--- src/rtl/bcd_pkg.sv ---
// Shared 7-segment constants for the BCD display path.
// Segment order is {g,f,e,d,c,b,a}, active-low.
package bcd_pkg;

    localparam logic [6:0] SEG_BLANK = 7'h7F;   // all segments off
    localparam logic [6:0] SEG_ERR   = 7'h3F;   // segment g only, marks a non-BCD code

    localparam logic [6:0] SEG_DIGIT [0:9] = '{
        7'h40, 7'h79, 7'h24, 7'h30, 7'h19,
        7'h12, 7'h02, 7'h78, 7'h00, 7'h10
    };

endpackage

--- src/rtl/bcd_to_seg7.sv ---
// Combinational BCD to common-anode 7-segment decoder with a blank override.
module bcd_to_seg7
    import bcd_pkg::*;
(
    input  logic [3:0] bcd,
    input  logic       blank,
    output logic [6:0] seg
);

    // blank wins over decode; codes 10-15 show the error glyph
    always_comb begin
        seg = SEG_ERR;
        if (blank) begin
            seg = SEG_BLANK;
        end else if (bcd <= 4'd9) begin
            seg = SEG_DIGIT[bcd];
        end
    end

endmodule

--- src/rtl/bcd_disp_scan.sv ---
// Multiplexed common-anode 7-segment driver for NUM_DIGITS BCD digits.
// A shadow register decouples the display from the counter chain; a
// prescaler sets how long each digit is held. seg/an are registered.
// Optional: define LEAD_ZERO_BLANK_EN to blank leading zero digits.
module bcd_disp_scan
    import bcd_pkg::*;
#(
    parameter int NUM_DIGITS = 4,
    parameter int SCAN_DIV   = 1000
) (
    input  logic                    clk,
    input  logic                    clr,
    input  logic [4*NUM_DIGITS-1:0] digits_in,
    input  logic                    load,
    output logic [6:0]              seg,
    output logic [NUM_DIGITS-1:0]   an,
    output logic                    scan_tick
);

    localparam int IDX_W = (NUM_DIGITS > 1) ? $clog2(NUM_DIGITS) : 1;
    localparam int PW    = $clog2(SCAN_DIV);

    logic [PW-1:0]           presc_q, presc_d;
    logic [IDX_W-1:0]        idx_q, idx_d;
    logic [4*NUM_DIGITS-1:0] shadow_q, shadow_d;
    logic                    adv_q, adv_d;
    logic                    scan_tick_q, scan_tick_d;
    logic [6:0]              seg_q, seg_d;
    logic [NUM_DIGITS-1:0]   an_q, an_d;
    logic                    tick;
    logic [3:0]              cur_bcd;
    logic                    blank;

    assign tick = (presc_q == PW'(SCAN_DIV - 1));

    // prescaler, digit index and shadow capture; load and tick are independent
    always_comb begin
        presc_d  = tick ? '0 : presc_q + PW'(1);
        idx_d    = idx_q;
        if (tick) begin
            idx_d = (idx_q == IDX_W'(NUM_DIGITS - 1)) ? '0 : idx_q + IDX_W'(1);
        end
        shadow_d = load ? digits_in : shadow_q;
        // scan_tick lines up with the first cycle the new anode is driven,
        // which is one cycle after idx moves
        adv_d       = tick;
        scan_tick_d = adv_q;
    end

    // digit mux and anode select from the current index
    always_comb begin
        cur_bcd = shadow_q[3:0];
        an_d    = '1;
        for (int i = 0; i < NUM_DIGITS; i++) begin
            if (idx_q == IDX_W'(i)) begin
                cur_bcd = shadow_q[4*i +: 4];
                an_d[i] = 1'b0;
            end
        end
    end

    // leading-zero blanking: digit i>0 blanks when it and every higher digit is 0
    always_comb begin
        blank = 1'b0;
`ifdef LEAD_ZERO_BLANK_EN
        begin : lz
            logic lz_acc;
            lz_acc = 1'b1;
            for (int i = NUM_DIGITS - 1; i > 0; i--) begin
                lz_acc = lz_acc & (shadow_q[4*i +: 4] == 4'd0);
                if (idx_q == IDX_W'(i)) begin
                    blank = lz_acc;
                end
            end
        end
`endif
    end

    bcd_to_seg7 u_dec (
        .bcd   (cur_bcd),
        .blank (blank),
        .seg   (seg_d)
    );

    // state and output registers; clr blanks the display without a clock
    always_ff @(posedge clk or negedge clr) begin
        if (!clr) begin
            presc_q     <= '0;
            idx_q       <= '0;
            shadow_q    <= '0;
            adv_q       <= 1'b0;
            scan_tick_q <= 1'b0;
            seg_q       <= SEG_BLANK;
            an_q        <= '1;
        end else begin
            presc_q     <= presc_d;
            idx_q       <= idx_d;
            shadow_q    <= shadow_d;
            adv_q       <= adv_d;
            scan_tick_q <= scan_tick_d;
            seg_q       <= seg_d;
            an_q        <= an_d;
        end
    end

    assign seg       = seg_q;
    assign an        = an_q;
    assign scan_tick = scan_tick_q;

endmodule

--- config.mk ---
export PLATFORM = asap7
export DESIGN_NAME = bcd_disp_scan
export DESIGN_NICKNAME = d
export VERILOG_FILES = /design/src/rtl/bcd_pkg.sv /design/src/rtl/bcd_to_seg7.sv /design/src/rtl/bcd_disp_scan.sv
export SDC_FILE = /design/constraint.sdc
export NUM_CORES = 1
export LEC_CHECK = 0
export ABC_AREA = 1
export ABC_CLOCK_PERIOD_IN_PS = 420
export BUFFER_PORTS_ARGS = -buffer_cell BUFx2_ASAP7_75t_R
export CORE_MARGIN = 3
export CORE_UTILIZATION = 54
export CORNER = WC
export CTS_BUF_LIST = BUFx4_ASAP7_75t_R
export DETAILED_ROUTE_END_ITERATION = 8
export MAX_ROUTING_LAYER = M5
export PLACE_DENSITY_LB_ADDON = 0.05
export RECOVER_POWER = 25
export SLEW_MARGIN = 0
export SYNTH_ARGS = -nofsm -noshare
export SYNTH_HDL_FRONTEND = slang
export SYNTH_HIERARCHICAL = 1
export SYNTH_MINIMUM_KEEP_SIZE = 0
export SYNTH_SLANG_ARGS = --single-unit
--- constraint.sdc ---
# times in ps, capacitances in fF
create_clock -name clk -period 420 [get_ports clk]
set_input_delay 21 -clock clk [delete_from_list [all_inputs] [get_ports clk]]
set_output_delay 21 -clock clk [all_outputs]
set_load 10 [all_outputs]
==> results of run 1 <==
-- worst register-to-register path, delay by kind of cell, from the launching register on --
family | cells | stage delay [ps]
DFF | 1 | 118
and+or+nand+nor | 4 | 104
buffers and inverters | 3 | 97
AOI/OAI and AO/OA | 3 | 83
-- state kept, by name, summed over array words and instances, names as in the netlist --
name       cells
adv_q          1
an             4
idx_q          2
presc_q       10
scan_tick      1
seg            7
shadow_q      16
-- stage by stage --
step	cell area (µm²)	util, %	power (mW)
CTS	40.1	77.3	0.162
finish	40.6	78.1	0.162
global placement	36.0	69.4	0.109
global route	40.6	78.1	0.168
detailed placement	36.0	69.4	0.109
floorplan	31.8	-	0.100
-- repair_timing --
action | in CTS | in global routing
endpoints found under the setup margin | 6 | 7
gates resized for setup | 2 | 3
setup buffers | 7 | 4
pin swaps | 7 | 7
endpoints found under the hold margin | 34 | 0
cloned | 0 | 0
hold buffers | 35 | 0
-- layout make-up --
class / count / share of cell area, %
Sequential cell: 41 / 38.3
Multi-Input combinational cell: 114 / 30.7
Timing Repair Buffer: 88 / 16.7
Tie cell: 43 / 4.64
Inverter: 34 / 4.17
Tap cell: 52 / 3.74
Clock buffer: 6 / 1.51
Clock inverter: 2 / 0.288
-- power by group through the flow --
stage / Combinational [mW] / Clock [mW] / Sequential, mW
6_report: 0.0368 / 0.0492 / 0.0758
5_1_grt: 0.0387 / 0.0530 / 0.0760
4_1_cts: 0.0364 / 0.0500 / 0.0758
3_5_place_dp: 0.0314 / 0 / 0.0777
3_3_place_gp: 0.0312 / 0 / 0.0778
2_1_floorplan: 0.0232 / 0 / 0.0772
-- kinds of logic (layout without fill, tap and decap cells) --
kind of cell / after synthesis / after routing
and+or+nand+nor: 64 / 64
AOI/OAI and AO/OA: 45 / 45
DFF: 41 / 41
buffers and inverters: 38 / 130
xor gates and xnor gates: 5 / 5
other: 2 / 43
-- cell usage after synthesis (3+ instances only) --
cell type,instances
INVx1,28
NAND2x2,7
AOI21x1,8
NAND3x1,5
NOR2x1,26
INVx2,3
AOI211x1,3
NAND2x1,12
OR2x2,4
DFFASRHQNx1,41
AO21x1,19
AND2x2,5
XOR2x2,4
OAI21x1,10
BUFx2,3
OA21x2,4
NOR2x2,5
-- per-layer routing --
metal	part of all wire, %	GRT usage, %	vias up
M3	43	6.14	80
M5	5.2	1.67	0
M6	0	-	0
M2	40	8.04	1071
M4	12	2.24	12
M7	0	-	-
M1	-	-	818
-- worst paths after layout --
path	from	to	slack, ps	cells after the start
max in group asynchronous	clr	shadow_q[4]	254	4
worst max register to register	idx_q[0]	seg[3]	-12	10
worst max-delay path	idx_q[0]	seg[3]	-12	10
worst min register to register	adv_q	scan_tick	68	1
min in group asynchronous	clr	shadow_q[14]	21	3
worst min-delay path	digits_in[9]	shadow_q[9]	16	4
==> impl_results.md, run 1 <==
- Hold_ws: 16.3 ps
- CP Cell Sequence: BUFx3 > NAND2x2 > NAND2x2 > OR2x2 > AOI22x1 > INVx5 > BUFx6f > AOI21x1 > NAND2x1 > OAI21x1
- CTS buffer count: 5
- Compound-Gate Fraction of Synth Area: between 15 and 20%
- Vias: roughly 2000
- Most common cell after layout, fill and taps aside: BUFx2
- Initial DRC count: 44
- Clk Latency, worst-skew pair: about 81 ps
- Cells after DPL: 326
- Worst-Margin Slew: approximately 210 ps
- Async SR Flop Fraction: 100%
- Share of cells above drive strength 1: 40.5%
- Post-synthesis adder-cell area fraction: 0%
- Die Footprint: ~180 µm²
- Synth unique cells: 25
- Post-Syn Area: 30.0 µm²
- Wire length per cell: 1.37 µm
- Setup WS pre-CTS: -12.5 ps
- Num rows: 26
- Failing checks: negative setup slack
- CTS tree: done
- Hold Path Class: in -> reg
- Period utilization: 103%
- Setup TNS: -27.7 ps
- First-pass GRT wire length: 851 µm
- Sum of buffers and inverters on the critical path: 3
- Internal power: 0.109 mW
- Final Wtd Congestion: roughly 0.56
- Synth area leaders: DFFASRHQNx1 (52%), NOR2x1 (7.6%), AO21x1 (5.5%)
- CP peak stage delay: 118 ps
- Pins over their slew limit: 0
- Area grow syn2layout: 35.2%
- CP Max Fanout: 5
- Peak supply drop: 1.49 mV
- Vias per Instance: 5.21
- Xor and xnor area share after synthesis: under 10%
- Count of final hold-check violations: 0
- Final cell count without fillers: 380
- Slowest CP cell: DFFASRHQNx1
- Total Wirelength: 520 µm
- Synth Flop Type: DFFASRHQNx1
- Ports: 31
- N_diodes: 0
- CP endpoint kind: register
- Fillers: about 260
- RSZ-0062 raised after global routing: yes
- Crit start category: register
- H-tree depth: 2
- Syn Inst Count: 195
- Arrival @ worst endpoint: 482 ps
- Die Y: 13.5 µm
- Simple-Gate Fraction of Synth Area: 22.2%
- Vias in the first global route: 1781
- Reg clk slew, reported paths: 37 ps
- Critical Path RT: 471 ps
- Final count of negative-setup-slack endpoints: 4
- DR WL M4: 61 µm
- Core box area: 51.9 µm²
- Net Switching: 0.0526 mW
- Comb power frac: 22.8%
- Max Fclk: roughly 2300 MHz
- Critical Path Most Common Cell: NAND2x2
- Register area share after synthesis: 51.8%
- Final net count: 346
- DR WL M3: 223 µm
- Root Driver: BUFx4
- Most frequent cells in the layout: BUFx2 (80), DFFASRHQNx1 (41), TIEHIx1 (41)
- Pwr Density: roughly 4000 mW/mm²
- Clock Path Buffers: 2
- Leakage power: 408 nW
- Slew HR: 33.6%
- Routed length on M2: 207 µm
- Area fraction of the dominant cell type after synthesis: 51.8%
- Die Wd: 13.5 µm
- Status: finished, violations left
- DPL Wire Length: 389 µm
- PortBufs: 30
- Crit path time final: 432 ps
- # DRC: 0
- Clock sinks: 41
- Setup Crit Path Kind: reg -> reg
- Gr ovfl total: 0
- Largest net degree at the start of global routing: 33
- Yosys warns: 33
- Largest family of logic cells by synthesized area: simple AND/OR/NAND/NOR gates
- Switching Fraction: 32.5%
- Initial core utilization: 57.8%
- Synth area leader: DFFASRHQNx1
- Area of the multi-input gates: 12.4 µm²
- Tot GR Track Use: ~4.8%
- Clk pwr share: 30.4%
- Final worst setup slack: -11.5 ps
- Syn_area_per_cell: ~0.15 µm²
- Flop pwr share: a little under half
- Crit path max-delay family: flip-flops
- Register area: 15.5 µm²
- Setup Skew: between 5 and 6 ps
- Max_cap viols: 0
- Flops & latches, synth: 41
- First-pass iteration count of the detailed router: 4
- Routed Antenna Nets: 0
No activity file was read; power rests on OpenSTA's default activity.
==> run 2: changes to the inputs <==
--- a/config.mk
+++ b/config.mk
@@ -13,9 +13,9 @@
 export CORNER = WC
 export CTS_BUF_LIST = BUFx4_ASAP7_75t_R
 export DETAILED_ROUTE_END_ITERATION = 8
-export MAX_ROUTING_LAYER = M5
 export PLACE_DENSITY_LB_ADDON = 0.05
 export RECOVER_POWER = 25
+export REMOVE_ABC_BUFFERS = 1
 export SLEW_MARGIN = 0
 export SYNTH_ARGS = -nofsm -noshare
 export SYNTH_HDL_FRONTEND = slang
==> run 2 against run 1 <==
Worst hold slack improved by 2.9 ps; critical path type unchanged; non-clock buffer count rose by 1; sequential power barely moved; largest cell class unchanged; clock skew fell by 1.1 ps; largest power group unchanged; critical path depth unchanged; fmax grew 2.7%; final cell count stayed put; sequential share of layout area hardly changed; sequential cell count did not move; clock power decreased by 4%; the run still ends with negative setup slack unresolved; register-to-register slack improved by 11 ps.
==> impl_results.md, run 2 (synthesis gave the netlist of run 1 again) <==
- Biggest register: shadow_q
- RSZ-0062 raised after global routing: yes
- CP Max Fanout: 5
- Max_cap viols: 0
- R2R Path Start: idx_q[0]
- Most common cell after layout, fill and taps aside: BUFx2
- Setup TNS: -0.0629 ps
- Die Y: 13.5 µm
- Final Wtd Congestion: between 0.5 and 0.6
- PortBufs: 30
- Vias in the first global route: 1868
- Initial DRC count: 47
- CP Cell Sequence: BUFx3 > NAND2x2 > NAND2x2 > OR2x2 > AOI22x1 > INVx5 > NAND2x2 > AOI21x1 > BUFx3 > OAI21x1
- First-pass iteration count of the detailed router: 4
- CP peak stage delay: 109 ps
- CTS tree: done
- Leakage power: 410 nW
- Peak supply drop: 1.67 mV
- Setup WS pre-CTS: -13.4 ps
- Crit path from: idx_q[0]
- Final net count: 347
- Failing checks: negative setup slack
- Tot GR Track Use: 3.74%
- Core box area: 51.9 µm²
- Clock sinks: 41
- Initial core utilization: 57.8%
- Setup Crit Path Kind: reg -> reg
- CTS buffer count: 5
- Max Fclk: 2380 MHz
- Die Wd: 13.5 µm
- Routed Antenna Nets: 0
- First-pass GRT wire length: 872 µm
- Area grow syn2layout: 35.1%
- Critical Path RT: 472 ps
- CP endpoint kind: register
- Root Driver: BUFx4
- # DRC: 0
- Count of final hold-check violations: 0
- Die Footprint: 181 µm²
- Slowest CP cell: DFFASRHQNx1
- DP Area: about 36 µm²
- Share of cells above drive strength 1: about two fifths
- Crit path max-delay family: flip-flops
- Clk Latency, worst-skew pair: 80 ps
- Arrival @ worst endpoint: 472 ps
- Pwr Density: about 4000 mW/mm²
- Vias per Instance: roughly 5.1
- DPL Wire Length: just under 400 µm
- Min-delay src: digits_in[8]
- Most frequent cells in the layout: BUFx2 (77), DFFASRHQNx1 (41), TIEHIx1 (41)
- Ports: 31
- Clock Path Buffers: 2
- Pins over their slew limit: 0
- Critical Path Most Common Cell: NAND2x2
- Reg clk slew, reported paths: between 30 and 40 ps
- Design area: 40.5 µm²
- Num rows: 26
- Setup Skew: ~4.3 ps
- Wire length per cell: roughly 1.4 µm
- Worst-Margin Slew: between 200 and 250 ps
- H-tree depth: 2
- Gr ovfl total: 0
- Vias: 1939
- Crit start category: register
- Slew HR: 32.9%
- Total Wirelength: 520 µm
- Period utilization: 100%
- Final worst setup slack: -0.0629 ps
- Hold Path Class: in -> reg
- N_diodes: 0
- Status: finished, violations left
- Final count of negative-setup-slack endpoints: 1
- Hold_ws: 19.2 ps
- Sum of buffers and inverters on the critical path: 3
- Max FFs per register: 16
- Largest net degree at the start of global routing: 33
- Crit path time final: 420 ps
-- run 2: final cells by class --
class	count	area, µm²
tie	43	1.88
clock inverter	1	0.0583
tap	52	1.52
inverter	34	1.71
fill	280	11.4
timing repair buffer	89	6.78
sequential	41	15.5
multi-input combinational	114	12.4
clock buffer	6	0.612
-- run 2: through the flow --
stage / utilization, % / total power, mW / instances
floorplan: - / 0.0992 / 232
global placement: 70.0 / 0.109 / 329
detailed placement: 70.0 / 0.109 / 329
CTS: 77.0 / 0.160 / 374
global route: 78.0 / 0.166 / 380
finish: 78.0 / 0.160 / 380
-- run 2: worst paths after layout --
check                               end  slack (ps)  cells after the start
min                         shadow_q[8]          19                      4
min reg2reg                   scan_tick          66                      1
max reg2reg                      seg[2]       -0.06                     10
max                              seg[2]       -0.06                     10
max in group asynchronous  shadow_q[10]         266                      4
min in group asynchronous  shadow_q[14]          21                      3
-- run 2: per-layer routing --
| layer | vias to the layer above | global-route usage [%] | wire length [µm] |
|---|---|---|---|
| M5 | 0 | 1.32 | 21 |
| M7 | - | 0 | 0 |
| M2 | 1017 | 7.92 | 195 |
| M3 | 89 | 6.74 | 237 |
| M4 | 14 | 2.41 | 66 |
| M1 | 819 | - | - |
| M6 | 0 | 0 | 0 |
-- run 2: timing repair --
| item | 4_1_cts | 5_1_grt |
|---|---|---|
| setup buffers | 5 | 5 |
| pin swaps | 3 | 10 |
| resized for setup | 2 | 6 |
| endpoints found under the setup margin | 6 | 6 |
| hold buffers | 33 | 1 |
| endpoints found under the hold margin | 33 | 1 |
-- run 2: worst register-to-register path, stage delays in order, from the launching register on --
cell	delay, ps
DFFASRHQNx1	109
BUFx3	45
NAND2x2	22
NAND2x2	20
OR2x2	39
AOI22x1	38
INVx5	24
NAND2x2	19
AOI21x1	26
BUFx3	40
OAI21x1	12
-- run 2: power breakdown --
part	leakage, nW	internal (mW)	switching, mW
clock	10.6	0.0206	0.0267
combinational	302	0.0151	0.0218
sequential	97.7	0.0728	0.00290
total	410	0.109	0.0514
==> run 3: changes to the inputs <==
--- a/config.mk
+++ b/config.mk
@@ -5,11 +5,10 @@
 export SDC_FILE = /design/constraint.sdc
 export NUM_CORES = 1
 export LEC_CHECK = 0
-export ABC_AREA = 1
 export ABC_CLOCK_PERIOD_IN_PS = 420
 export BUFFER_PORTS_ARGS = -buffer_cell BUFx2_ASAP7_75t_R
 export CORE_MARGIN = 3
-export CORE_UTILIZATION = 54
+export CORE_UTILIZATION = 53
 export CORNER = WC
 export CTS_BUF_LIST = BUFx4_ASAP7_75t_R
 export DETAILED_ROUTE_END_ITERATION = 8
==> run 3 against run 2 <==
The flow now finishes without violations; core utilization shrank 5.4 points; final cell count shrank 7.1%; synthesized area shrank 4.2%; global-route usage shrank 0.13 points; worst setup slack gained 6.7 ps; worst hold slack lost 15 ps; largest cell class unchanged; largest power group unchanged; highest routed layer unchanged.
==> impl_results.md, run 3 <==
- Status: completed
- Tot GR Track Use: 3.62%
- Leakage power: 357 nW
- DR WL M3: 224 µm
- Final net count: 320
- Most frequent cells in the layout: BUFx2 (70), DFFASRHQNx1 (41), TIEHIx1 (41)
- Flops & latches, synth: 41
- Num rows: 26
- Gr ovfl total: 0
- Pins over their slew limit: 0
- Initial DRC count: 82
- H-tree depth: 2
- Clock sinks: 41
- Die Footprint: 179 µm²
- Area fraction of the dominant cell type after synthesis: between 50% and 60%
- Top Metal Used: M5
- Setup Crit Path Kind: reg -> reg
- Arrival @ worst endpoint: 466 ps
- # DRC: 0
- Syn_area_per_cell: 0.153 µm²
- Vias in the first global route: 1827
- CP peak stage delay: about 110 ps
- DPL Wire Length: 381 µm
- Crit path time final: 413 ps
- Ports: 31
- Final cell count without fillers: between 300 and 400
- Syn Inst Count: 188
- CP endpoint kind: register
- Synth area leader: DFFASRHQNx1
- Routed length on M2: 193 µm
- Slew HR: 28.4%
- Initial core utilization: 56.2%
- CP Cell Sequence: BUFx3 > NAND2x1 > OA211x2 > AO21x2 > OR2x6 > OAI21x1 > AO221x2
- Clock Path Buffers: 2
- Most common cell in the netlist: DFFASRHQNx1
- Cells after DPL: 315
- Count of final hold-check violations: 0
- Synth unique cells: 27
- Register area share after synthesis: 54.1%
- Total Wirelength: 505 µm
- Max FFs per register: 16
- Post-Syn Area: 28.7 µm²
- Clk Latency, worst-skew pair: about 80 ps
- Routed Antenna Nets: 0
- Biggest register: shadow_q
- Critical Path RT: around 470 ps
- Vias per Instance: 5.45
- CP Max Fanout: 7
- First-pass iteration count of the detailed router: 3
- Setup WS pre-CTS: -0.363 ps
- Root Driver: BUFx4
- Die Wd: 13.4 µm
- Final worst setup slack: ~6.7 ps
- Reg clk slew, reported paths: 34 ps
- Wire length per cell: 1.43 µm
- Hold Path Class: in -> async
- Top cells by count, synth: DFFASRHQNx1 (41), AO21x1 (29), INVx1 (24)
- Peak supply drop: 1.40 mV
- Final Wtd Congestion: between 0.5 and 0.6
- CTS tree: done
- Internal reg-to-reg setup slack: between 6 and 7 ps
- Synth Flop Type: DFFASRHQNx1
- Synth area leaders: DFFASRHQNx1 (54%), AO21x1 (8.8%), OAI21x1 (4.9%)
- Worst-Margin Slew: 229 ps
- Vias: 1925
- Max Fclk: 2420 MHz
- Most common cell after layout, fill and taps aside: BUFx2
- N_diodes: 0
- Largest net degree at the start of global routing: 33
- Core box area: 51.2 µm²
- Setup TNS: 0 ps
- Yosys warns: 33
- DR WL M4: about 62 µm
- CTS buffer count: 5
- First-pass GRT wire length: between 800 and 900 µm
- Final count of negative-setup-slack endpoints: 0
- Max_cap viols: 0
- Share of cells above drive strength 1: about two fifths
- Area grow syn2layout: 29.4%
- Pwr Density: 4300 mW/mm²
- Die Y: 13.4 µm
- PortBufs: 30
- Async SR Flop Fraction: between 90% and 100%
- Crit start category: register
- RSZ-0062 raised after global routing: yes
- Slowest CP cell: DFFASRHQNx1
- Period utilization: between 90 and 100%
- Final core utilization: 72.6%
- Setup Skew: around 5.8 ps
## run 3: cells by family after synthesis
family	Yosys count	synth area share (%)
AOI/OAI and AO/OA	54	19.1
DFF	41	54.1
xor gates and xnor gates	5	2.79
other	2	0.304
buffers and inverters	36	7.66
and+or+nand+nor	50	16.1
## run 3: final timing paths
kind / startpoint / endpoint / cells after the start
worst min register to register: adv_q / scan_tick / 1
worst max register to register: idx_q[0] / seg[3] / 7
worst max-delay path: idx_q[0] / seg[3] / 7
min in group clk: digits_in[14] / shadow_q[14] / 4
max in group asynchronous: clr / presc_q[9] / 3
worst min-delay path: clr / shadow_q[9] / 2
## run 3: per-layer routing
layer / GRT usage, % / vias to the layer above
M4: 2.26 / 14
M5: 1.49 / 0
M3: 6.50 / 83
M2: 7.54 / 1044
M6: 0 / 0
M1: - / 784
M7: 0 / -
## run 3: per-stage QoR
stage / hold slack, ps / cell area (µm²) / power, mW
2_1_floorplan: -21.8 / 29.6 / 0.101
3_3_place_gp: 55.7 / 34.2 / 0.110
3_5_place_dp: 56.1 / 34.2 / 0.111
4_1_cts: 5.78 / 37.1 / 0.160
5_1_grt: 8.93 / 37.2 / 0.166
6_report: 3.94 / 37.2 / 0.160
## run 3: cell type report
class | instances | area [µm²]
clock inverters | 1 | 0.0583
inverters | 25 | 1.11
tie cells | 47 | 2.06
flip-flops and latches | 41 | 15.5
clock buffers | 6 | 0.612
repair buffers | 72 | 5.34
multi-input cells | 109 | 10.9
well taps | 52 | 1.52
fillers | 270 | 14.0
## run 3: worst max-delay path, delay by kind of cell (launching register included)
kind | cells | cell delay [ps]
buffers and inverters | 1 | 49
flip-flops | 1 | 109
AND/OR/NAND/NOR | 2 | 63
AO/OA/AOI/OAI | 4 | 164
## run 3: repair_timing
action	4_1_cts	5_1_grt
setup endpoints to repair	4	4
setup buffers	0	1
hold buffers	30	0
hold endpoints to repair	36	0
pin swaps	0	2
gates resized for setup	2	1
## run 3: where the power goes
part           internal [mW]  total, mW  leakage, nW  switching (mW)
sequential            0.0731     0.0759         98.7         0.00271
clock                 0.0206     0.0475         10.6          0.0268
combinational         0.0158     0.0366          248          0.0205
total                  0.109      0.160          357          0.0501
